$ cat src/rtl/fifo_read_stream.sv
// fifo_read_stream: FIFO read-port consumer.
// Absorbs the one-cycle registered read latency of the FIFO memory and
// presents words as a first-word-fall-through valid/ready stream, using a
// 2-entry skid buffer so one word per cycle is sustained under i_ready=1.
module fifo_read_stream #(
    parameter int WIDTH = 32
) (
    input  logic             i_clk,
    input  logic             i_rst,
    input  logic             i_empty,
    output logic             o_rd_en,
    input  logic [WIDTH-1:0] i_rd_data,
    output logic             o_valid,
    input  logic             i_ready,
    output logic [WIDTH-1:0] o_data,
    output logic [1:0]       o_count
);

    logic [WIDTH-1:0] mem_q [2];
    logic             head_q, head_d;
    logic             tail_q, tail_d;
    logic [1:0]       count_q, count_d;
    logic             inflight_q;
    logic             pop, push;
    logic [1:0]       occ;

    // Handshake, issue rule and next-state pointers/count.
    // A read may be issued only if its word is guaranteed a buffer slot:
    // buffered + in-flight words stay at or below 2 after the edge.
    always_comb begin
        pop     = (count_q != 2'd0) & i_ready;
        push    = inflight_q;
        occ     = count_q + {1'b0, inflight_q};
        o_rd_en = ~i_rst & ~i_empty & ((occ < 2'd2) | pop);
        head_d  = head_q ^ pop;
        tail_d  = tail_q ^ push;
        count_d = count_q + {1'b0, push} - {1'b0, pop};
    end

    // Buffer state; reset also drops any word still returning from the FIFO.
    always_ff @(posedge i_clk) begin
        if (i_rst) begin
            mem_q[0]   <= '0;
            mem_q[1]   <= '0;
            head_q     <= 1'b0;
            tail_q     <= 1'b0;
            count_q    <= 2'd0;
            inflight_q <= 1'b0;
        end else begin
            if (push) mem_q[tail_q] <= i_rd_data;
            head_q     <= head_d;
            tail_q     <= tail_d;
            count_q    <= count_d;
            inflight_q <= o_rd_en;
        end
    end

    // Outputs come straight from registers, never gated by i_ready.
    assign o_valid = (count_q != 2'd0);
    assign o_data  = mem_q[head_q];
    assign o_count = count_q;

    // The issue rule makes an overflowing push impossible.
    a_no_overflow: assert property (@(posedge i_clk) disable iff (i_rst)
        !(push && !pop && count_q == 2'd2));

endmodule

$ cat config.mk
export PLATFORM = ihp-sg13g2
export DESIGN_NAME = fifo_read_stream
export DESIGN_NICKNAME = d
export VERILOG_FILES = /design/src/rtl/fifo_read_stream.sv
export SDC_FILE = /design/constraint.sdc
export NUM_CORES = 1
export LEC_CHECK = 0
export ABC_AREA = 1
export ABC_CLOCK_PERIOD_IN_PS = 900
export BUFFER_PORTS_ARGS = -buffer_cell sg13g2_buf_1
export CAP_MARGIN = 25
export CORE_MARGIN = 17
export CORE_UTILIZATION = 31
export CTS_CLUSTER_DIAMETER = 150
export DETAILED_ROUTE_END_ITERATION = 10
export PLACE_DENSITY = 0.51
export SLEW_MARGIN = 10
export SYNTH_ARGS = -nofsm -noshare
export SYNTH_HDL_FRONTEND = slang
export SYNTH_SLANG_ARGS = --single-unit
$ cat constraint.sdc
create_clock -name i_clk -period 0.9 [get_ports i_clk]
set_input_delay 0.09 -clock i_clk [delete_from_list [all_inputs] [get_ports i_clk]]
set_output_delay 0.09 -clock i_clk [all_outputs]
set_load 0.01 [all_outputs]
==> results of run 1 <==
==> synth_stat cells (all sizes together) <==
library cell	instances	area share [%]
nand2	103	14
o21ai	97	15
dfrbpq	69	57
inv	69	6.4
buf	19	4.6
a21oi	6	0.92
nor2	4	0.61
xnor2	2	0.49
nand2b	1	0.15
nand4	1	0.18
or2	1	0.15
tiehi	1	0.12
==> report_power, final <==
group / internal, mW / switching, mW
combinational: 0.439 / 0.387
sequential: 4.31 / 0.0389
clock: 1.38 / 0.877
==> routing by layer <==
metal | vias to the layer above | part of all wire, %
Metal1 | 1599 | -
Metal4 | 0 | 0.35
Metal2 | 1193 | 57
Metal3 | 18 | 42
Metal5 | - | 0
==> sequential cells by signal (all words and copies together), names as in the netlist <==
name	flops
inflight_q	1
mem_q	64
o_count	2
tail_q	1
head_q	1
==> tightest hold or removal path: stages <==
cell,delay [ps]
buf_1,120
inv_2,80
o21ai_1,50
a21oi_1,30
==> path summary, 6_finish.rpt <==
kind / start / to / slack [ps] / cells after the start
worst max-delay path: inflight_q / o_rd_en / -170 / 5
worst min-delay path: i_rst / head_q / 80 / 4
worst max register to register: inflight_q / mem_q[1][25] / -10 / 7
worst min register to register: mem_q[1][30] / mem_q[1][30] / 300 / 2
==> cell usage in the layout, fill, tap and decap left out, types with 2 or more instances in the layout <==
master         count
o21ai_1           97
inv_1             78
tiehi             69
dfrbpq_1          64
nand2_2           53
nand2_1           50
buf_1             50
buf_2             40
buf_8             35
dlygate4sd3_1     35
buf_4              7
a21oi_1            5
dfrbpq_2           5
buf_16             5
nor2_2             3
xnor2_1            2
inv_2              2
==> cell families after synthesis <==
group           after synthesis  share of synthesized area, %
buf+inv                      88                          11.0
compound gates              103                          15.8
xor+xnor                      2                         0.491
simple gates                110                          15.5
flops                        69                          57.1
other cells                   1                         0.123
==> cell type report <==
type | count | area [sq um] | area share (%)
Timing Repair Buffer | 155 | 2060 | 23.5
Inverter | 69 | 379 | 4.33
Sequential cell | 69 | 3390 | 38.7
Tie cell | 69 | 501 | 5.72
Clock buffer | 17 | 392 | 4.47
Clock inverter | 11 | 59.9 | 0.684
Multi-Input combinational cell | 215 | 1980 | 22.6
==> per-stage QoR <==
stage,util (%),setup slack [ps],setup TNS [ps],hold slack [ps],cells
after floorplan,-,128,0,143,441
after global placement,37.9,12.4,0,266,529
after detailed placement,37.9,28.7,0,269,529
after CTS,45.5,-181,-5020,56.2,596
after global routing,46.7,-264,-8350,81.8,605
final,46.7,-173,-4130,78.3,605
==> repair_timing <==
action                                  CTS  global route
pin swaps                                21             3
gates resized for setup                  81            24
hold endpoints to repair                 67             0
hold buffers                             35             0
endpoints found under the setup margin   34            64
setup buffers                             4             9
==> impl_metrics.json, run 1 <==
{
  "status": "finished with violations",
  "violations": "max-fanout violations, negative setup slack",
  "metal4_usage_pct": 0,
  "antenna_found_initial": 0,
  "fp.dieH_microns": 172,
  "grtUsageTotal_pct": 5.80,
  "antenna_cells": 0,
  "nWellTaps": 0,
  "design_area_sq_um": 8760,
  "crit_path_cell_trace": "buf_2, nand2_1, xnor2_1, a21oi_1, buf_2",
  "syn2layout_area_growth_pct": 48.0,
  "hp-class": "in2reg",
  "p_leak_nw": 680,
  "drc": 0,
  "ant_nets": 0,
  "tightestPinTransition_ps": 193,
  "max_freq_ghz": 0.932,
  "arrival_ps": 980,
  "coreArea_sq_um": 18700,
  "cp_top_family": "flip-flops",
  "ys_types": 18,
  "ys_warn_count": 1,
  "ir_drop_mv": 29.1,
  "port_buffers": 71,
  "finalPower_mw": 7.43,
  "routed_via_density": 4.64,
  "drtIter0Drc": 91,
  "hpwl_microns": 8520,
  "num-nets-final": 632,
  "first_pass_iters": 4,
  "p_per_area_nw_per_um2": 848,
  "grt_overflow": 0,
  "slew_headroom_pct": 92.3,
  "period_share_pct": 119,
  "dr_wl_metal3_microns": 5020,
  "wl_per_cell_microns": 19.5,
  "ys_ff_latch": 69,
  "cp.required_ps": 810,
  "fin_ws_ps": -173,
  "vias": 2810,
  "critPathMaxStageDelay_ps": 200,
  "busiest_layer": "Metal2",
  "routed_wl_microns": 11800,
  "grt_pass1_wl_microns": 19100,
  "syn_avg_cell_area_sq_um": 15.9,
  "critPathKind": "reg2out",
  "slowest_stage": "dfrbpq_2",
  "cts_tree": "done",
  "fin_crit_ps": 1070,
  "wl_metal4_microns": 41,
  "fanout_violations": 1,
  "use_metal3_pct": 9.25,
  "start_util_pct": 31.6,
  "yosysSeqAreaShare_pct": 57.1,
  "grt_pass1_vias": 3103,
  "die_area_sq_um": 29600,
  "cp_common_cell": "buf_2",
  "gp_congestion": 0.542,
  "use_metal2_pct": 14.5,
  "rsz0062_at_grt": "yes",
  "drv_cap": 0,
  "setup_viol_count_final": 34,
  "drive_above_1_share_pct": 25.0,
  "place_area_sq_um": 7100,
  "numCtsBuffers": 17,
  "critPathMaxFanout": 3,
  "grt_max_degree": 17,
  "clock_sinks": 69,
  "io_pins": 72,
  "crit_path_start_kind": "flip-flop",
  "hold_viol": 0,
  "syn-cell-area_sq_um": 5920,
  "crit_path_end_kind": "primary output",
  "h-tree-depth": 4,
  "syn_inst": 373,
  "critPathBufInv": 2,
  "rows": 36,
  "die_x_microns": 172,
  "clock_latency_ps": 340,
  "drv_slew": 0,
  "clk_pin_slew_ps": 30,
  "clockRootBuffer": "buf_4",
  "fill_cells": 1143,
  "clockBufferDepth": 2,
  "skew_ps": 6.76,
  "wl_metal2_microns": 6760
}
No activity file was read; power rests on OpenSTA's default activity.
==> inputs of run 2 (changes only) <==
- CORE_MARGIN: 17 -> unset
==> impl_metrics.json, run 2 (synthesis results as in run 1) <==
{
  "num-nets-final": 639,
  "fanout_violations": 1,
  "p_clk_share_pct": 30.4,
  "rr_startpoint": "inflight_q",
  "violations": "max-fanout violations, negative setup slack",
  "nWellTaps": 0,
  "numCtsBuffers": 17,
  "critPathMaxFanout": 8,
  "fill_cells": 1165,
  "critPathKind": "reg2out",
  "slowest_stage": "dfrbpq_2",
  "rows": 36,
  "routed_via_density": 4.67,
  "crit_path_cell_trace": "buf_8, buf_8, nand2_1, o21ai_1, buf_2",
  "drtIter0Drc": 92,
  "setup_tns_ps": -3700,
  "wl_per_cell_microns": 20.1,
  "cp.required_ps": 810,
  "pre_cts_slack_ps": 0.344,
  "fin_hold_ws_ps": 102,
  "finalPower_mw": 7.49,
  "internal_power_mw": 6.15,
  "fp.dieH_microns": 173,
  "clockRootBuffer": "buf_4",
  "grt_overflow": 0,
  "first_pass_iters": 4,
  "ant_nets": 0,
  "antenna_cells": 0,
  "cp_common_cell": "buf_8",
  "setup_viol_count_final": 35,
  "critPathBufInv": 3,
  "largest_reg_flops": 64,
  "netSwitchingFraction_pct": 17.9,
  "port_buffers": 71,
  "max_freq_ghz": 0.955,
  "crit_start": "head_q",
  "io_pins": 72,
  "seqPwrFrac_pct": 58.0,
  "rsz0062_at_grt": "yes",
  "hold_start": "i_rst",
  "gp_congestion": 0.530,
  "status": "finished with violations",
  "routed_wl_microns": 12300,
  "final_common_cell": "o21ai_1",
  "skew_ps": 7.06,
  "ir_drop_mv": 15.4,
  "grt_pass1_wl_microns": 19400,
  "vias": 2861,
  "die_x_microns": 173,
  "clock_latency_ps": 340,
  "fin_crit_ps": 1050,
  "start_util_pct": 31.6,
  "coreArea_sq_um": 18700,
  "seqCellArea_sq_um": 3390,
  "p_leak_nw": 664,
  "drc": 0,
  "syn2layout_area_growth_pct": 52.0,
  "hpwl_microns": 8600,
  "crit_path_end_kind": "primary output",
  "tightestPinTransition_ps": 192,
  "h-tree-depth": 4,
  "slew_headroom_pct": 92.4,
  "grtUsageTotal_pct": 5.70,
  "period_share_pct": 116,
  "critPathMaxStageDelay_ps": 220,
  "drive_above_1_share_pct": 27.8,
  "multi_input_area_sq_um": 2030,
  "drv_slew": 0,
  "largest-register": "mem_q",
  "grt_max_degree": 17,
  "power.switching_mw": 1.34,
  "crit_path_start_kind": "flip-flop",
  "fin_ws_ps": -148,
  "hp-class": "in2reg",
  "die_area_sq_um": 30000,
  "grt_pass1_vias": 3204,
  "drv_cap": 0,
  "cts_tree": "done",
  "clk_pin_slew_ps": 30,
  "p_per_area_nw_per_um2": 833,
  "hold_viol": 0,
  "antenna_found_initial": 0,
  "clock_sinks": 69,
  "arrival_ps": 960,
  "combPwrFrac_pct": 11.6,
  "final_cell_mix": "o21ai_1, inv_1, tiehi, nand2_2, dfrbpq_1",
  "cp_top_family": "buffers and inverters",
  "final_util_pct": 48.0,
  "clockBufferDepth": 2
}
==> run 2: changes by cell type in the layout (fill, tap and decap cells not counted), moves of 2 or more <==
cell and change:
nand2_1 -14, nand2_2 +14, buf_8 +5, buf_4 -4, buf_2 +3, buf_16 +2
dfrbpq_1 +2, dfrbpq_2 -2
==> run 2: final timing paths <==
kind                        to  slack (ps)  cells past startpoint
setup / recovery    o_data[25]        -150                      5
hold reg to reg   mem_q[1][30]         300                      2
hold / removal    mem_q[1][13]         100                      4
setup reg to reg   mem_q[1][1]         -30                      8
==> run 2: cell type report <==
class / instances / share of cell area [%]
clock buffer: 17 / 4.36
clock inverter: 11 / 0.666
inverter: 69 / 4.22
multi-input combinational: 215 / 22.6
sequential: 69 / 37.6
tie: 69 / 5.57
timing repair buffer: 162 / 24.9
==> run 2: tightest hold or removal path: cells and delay by family <==
family / cells / cell delay, ps
and+or+nand+nor: 2 / 130
AOI/OAI and AO/OA: 1 / 40
buffers and inverters: 1 / 130
==> run 2: repair_timing <==
item | in CTS | in global routing
hold endpoints to repair | 67 | 0
hold buffers | 35 | 0
resized for setup | 78 | 58
pin swaps | 22 | 7
setup buffers | 9 | 13
setup endpoints to repair | 35 | 90
==> run 2: power by group through the flow <==
| stage | combinational, mW | clock, mW | sequential (mW) |
|---|---|---|---|
| after floorplan | 0.303 | 0 | 4.37 |
| after global placement | 0.548 | 0 | 4.38 |
| after detailed placement | 0.550 | 0 | 4.38 |
| after CTS | 0.780 | 2.34 | 4.34 |
| after global routing | 0.955 | 2.48 | 4.35 |
| final | 0.871 | 2.28 | 4.35 |
==> run 2: layer usage <==
layer | global-route usage [%] | share of wire [%] | wire length, microns
Metal4 | 0 | 0.30 | 37
Metal5 | 0 | 0 | 0
Metal3 | 9.71 | 45 | 5510
Metal2 | 13.5 | 55 | 6780
==> run 2: stage by stage <==
stage	cell area (sq um)	std cells
5_1_grt	9000	612
2_1_floorplan	6410	441
4_1_cts	8550	602
3_5_place_dp	7130	530
3_3_place_gp	7130	530
6_report	9000	612
==> inputs of run 3 (changes only) <==
- GPL_TIMING_DRIVEN: unset -> 0
==> impl_metrics.json, run 3 (synthesis results as in run 1) <==
{
  "crit_path_start_kind": "flip-flop",
  "coreArea_sq_um": 18700,
  "arrival_ps": 1080,
  "combPwrFrac_pct": 13.8,
  "nWellTaps": 0,
  "final_util_pct": 50.8,
  "antenna_cells": 0,
  "antenna_found_initial": 0,
  "rsz0062_at_grt": "yes",
  "drc": 0,
  "p_leak_nw": 656,
  "period_share_pct": 130,
  "fin_cells": 626,
  "hold_viol": 0,
  "drtIter0Drc": 99,
  "die_x_microns": 173,
  "num-nets-final": 653,
  "io_pins": 72,
  "grtUsageTotal_pct": 6.33,
  "grt_overflow": 0,
  "fin_ws_ps": -274,
  "skew_ps": 3.83,
  "wl_per_cell_microns": 21.8,
  "grt_pass1_wl_microns": 21100,
  "die_area_sq_um": 30000,
  "clockRootBuffer": "buf_4",
  "clock_sinks": 69,
  "largest_reg_flops": 64,
  "cp.required_ps": 810,
  "rows": 36,
  "vias": 2979,
  "hpwl_microns": 9580,
  "routed_via_density": 4.76,
  "dp_cells": 531,
  "drv_slew": 0,
  "p_clk_share_pct": 29.6,
  "clockBufferDepth": 2,
  "critPathMaxFanout": 8,
  "drive_above_1_share_pct": 28.6,
  "ant_nets": 0,
  "netSwitchingFraction_pct": 18.1,
  "largest-register": "mem_q",
  "clk_pin_slew_ps": 30,
  "first_pass_iters": 4,
  "gp_congestion": 0.516,
  "clock_latency_ps": 340,
  "seqPwrFrac_pct": 56.6,
  "crit_path_end_kind": "primary output",
  "syn2layout_area_growth_pct": 60.9,
  "p_per_area_nw_per_um2": 806,
  "pre_cts_slack_ps": -361,
  "h-tree-depth": 4,
  "violations": "max-fanout violations, negative setup slack",
  "grt_pass1_vias": 3222,
  "start_util_pct": 31.6,
  "slew_headroom_pct": 92.1,
  "internal_power_mw": 6.29,
  "grt_max_degree": 17,
  "final_cell_mix": "o21ai_1, inv_1, tiehi, dfrbpq_1, nand2_2",
  "fanout_violations": 1,
  "fp.dieH_microns": 173,
  "status": "finished with violations",
  "drv_cap": 0,
  "ir_drop_mv": 12.0,
  "tightestPinTransition_ps": 197,
  "routed_wl_microns": 13700,
  "final_common_cell": "o21ai_1",
  "finalPower_mw": 7.67,
  "critPathKind": "reg2out",
  "setup_viol_count_final": 61,
  "numCtsBuffers": 17,
  "port_buffers": 71,
  "cts_tree": "done",
  "max_freq_ghz": 0.852,
  "hp-class": "in2reg",
  "fin_crit_ps": 1170,
  "power.switching_mw": 1.39,
  "fin_hold_ws_ps": 71.0
}
==> run 3: worst paths after layout <==
path	startpoint	endpoint	slack, ps	cells after the start
worst max-delay path	head_q	o_data[11]	-270	6
worst max register to register	inflight_q	mem_q[1][24]	-50	8
worst min register to register	mem_q[1][21]	mem_q[1][21]	290	2
worst min-delay path	i_rst	head_q	70	4
==> run 3: worst max-delay path, cell delays in order, from the launching register on <==
cell,delay [ps]
dfrbpq_2,200
buf_8,80
buf_16,80
buf_8,80
buf_16,80
o21ai_1,120
buf_2,120
==> run 3: final cells by class <==
type	instances	area, sq um
plain buffers	13	314
flip-flops and latches	69	3390
fillers	1091	9230
multi-input cells	215	2000
repair buffers	163	2480
tie cells	69	501
inverters	69	379
clock buffers	17	392
clock inverters	11	59.9
==> run 3: power groups by stage <==
stage	registers (mW)	clock network [mW]	logic [mW]
2_1_floorplan	4.37	0	0.303
3_3_place_gp	4.38	0	0.511
3_5_place_dp	4.38	0	0.552
4_1_cts	4.34	2.33	0.903
5_1_grt	4.34	2.47	1.15
6_report	4.34	2.27	1.06
==> run 3: through the flow <==
step / TNS [ps] / area [sq um]
6_report: -7700 / 9520
4_1_cts: -9280 / 8890
5_1_grt: -13920 / 9520
3_3_place_gp: -2.18 / 6930
2_1_floorplan: 0 / 6410
3_5_place_dp: -20060 / 7060
==> run 3: routing by layer <==
| metal | track usage [%] | wire length [microns] | part of all wire [%] | vias to the layer above |
|---|---|---|---|---|
| Metal1 | - | - | - | 1651 |
| Metal5 | 0 | 0 | 0 | - |
| Metal4 | 0 | 39 | 0.29 | 0 |
| Metal2 | 15.4 | 7380 | 54 | 1310 |
| Metal3 | 10.5 | 6250 | 46 | 18 |
==> run 3: what timing repair did <==
| item | in CTS | in global routing |
|---|---|---|
| setup endpoints to repair | 88 | 97 |
| hold buffers | 35 | 0 |
| resized for setup | 124 | 83 |
| pin swaps | 27 | 28 |
| cloned | 0 | 0 |
| setup buffers | 24 | 20 |
| hold endpoints to repair | 67 | 0 |
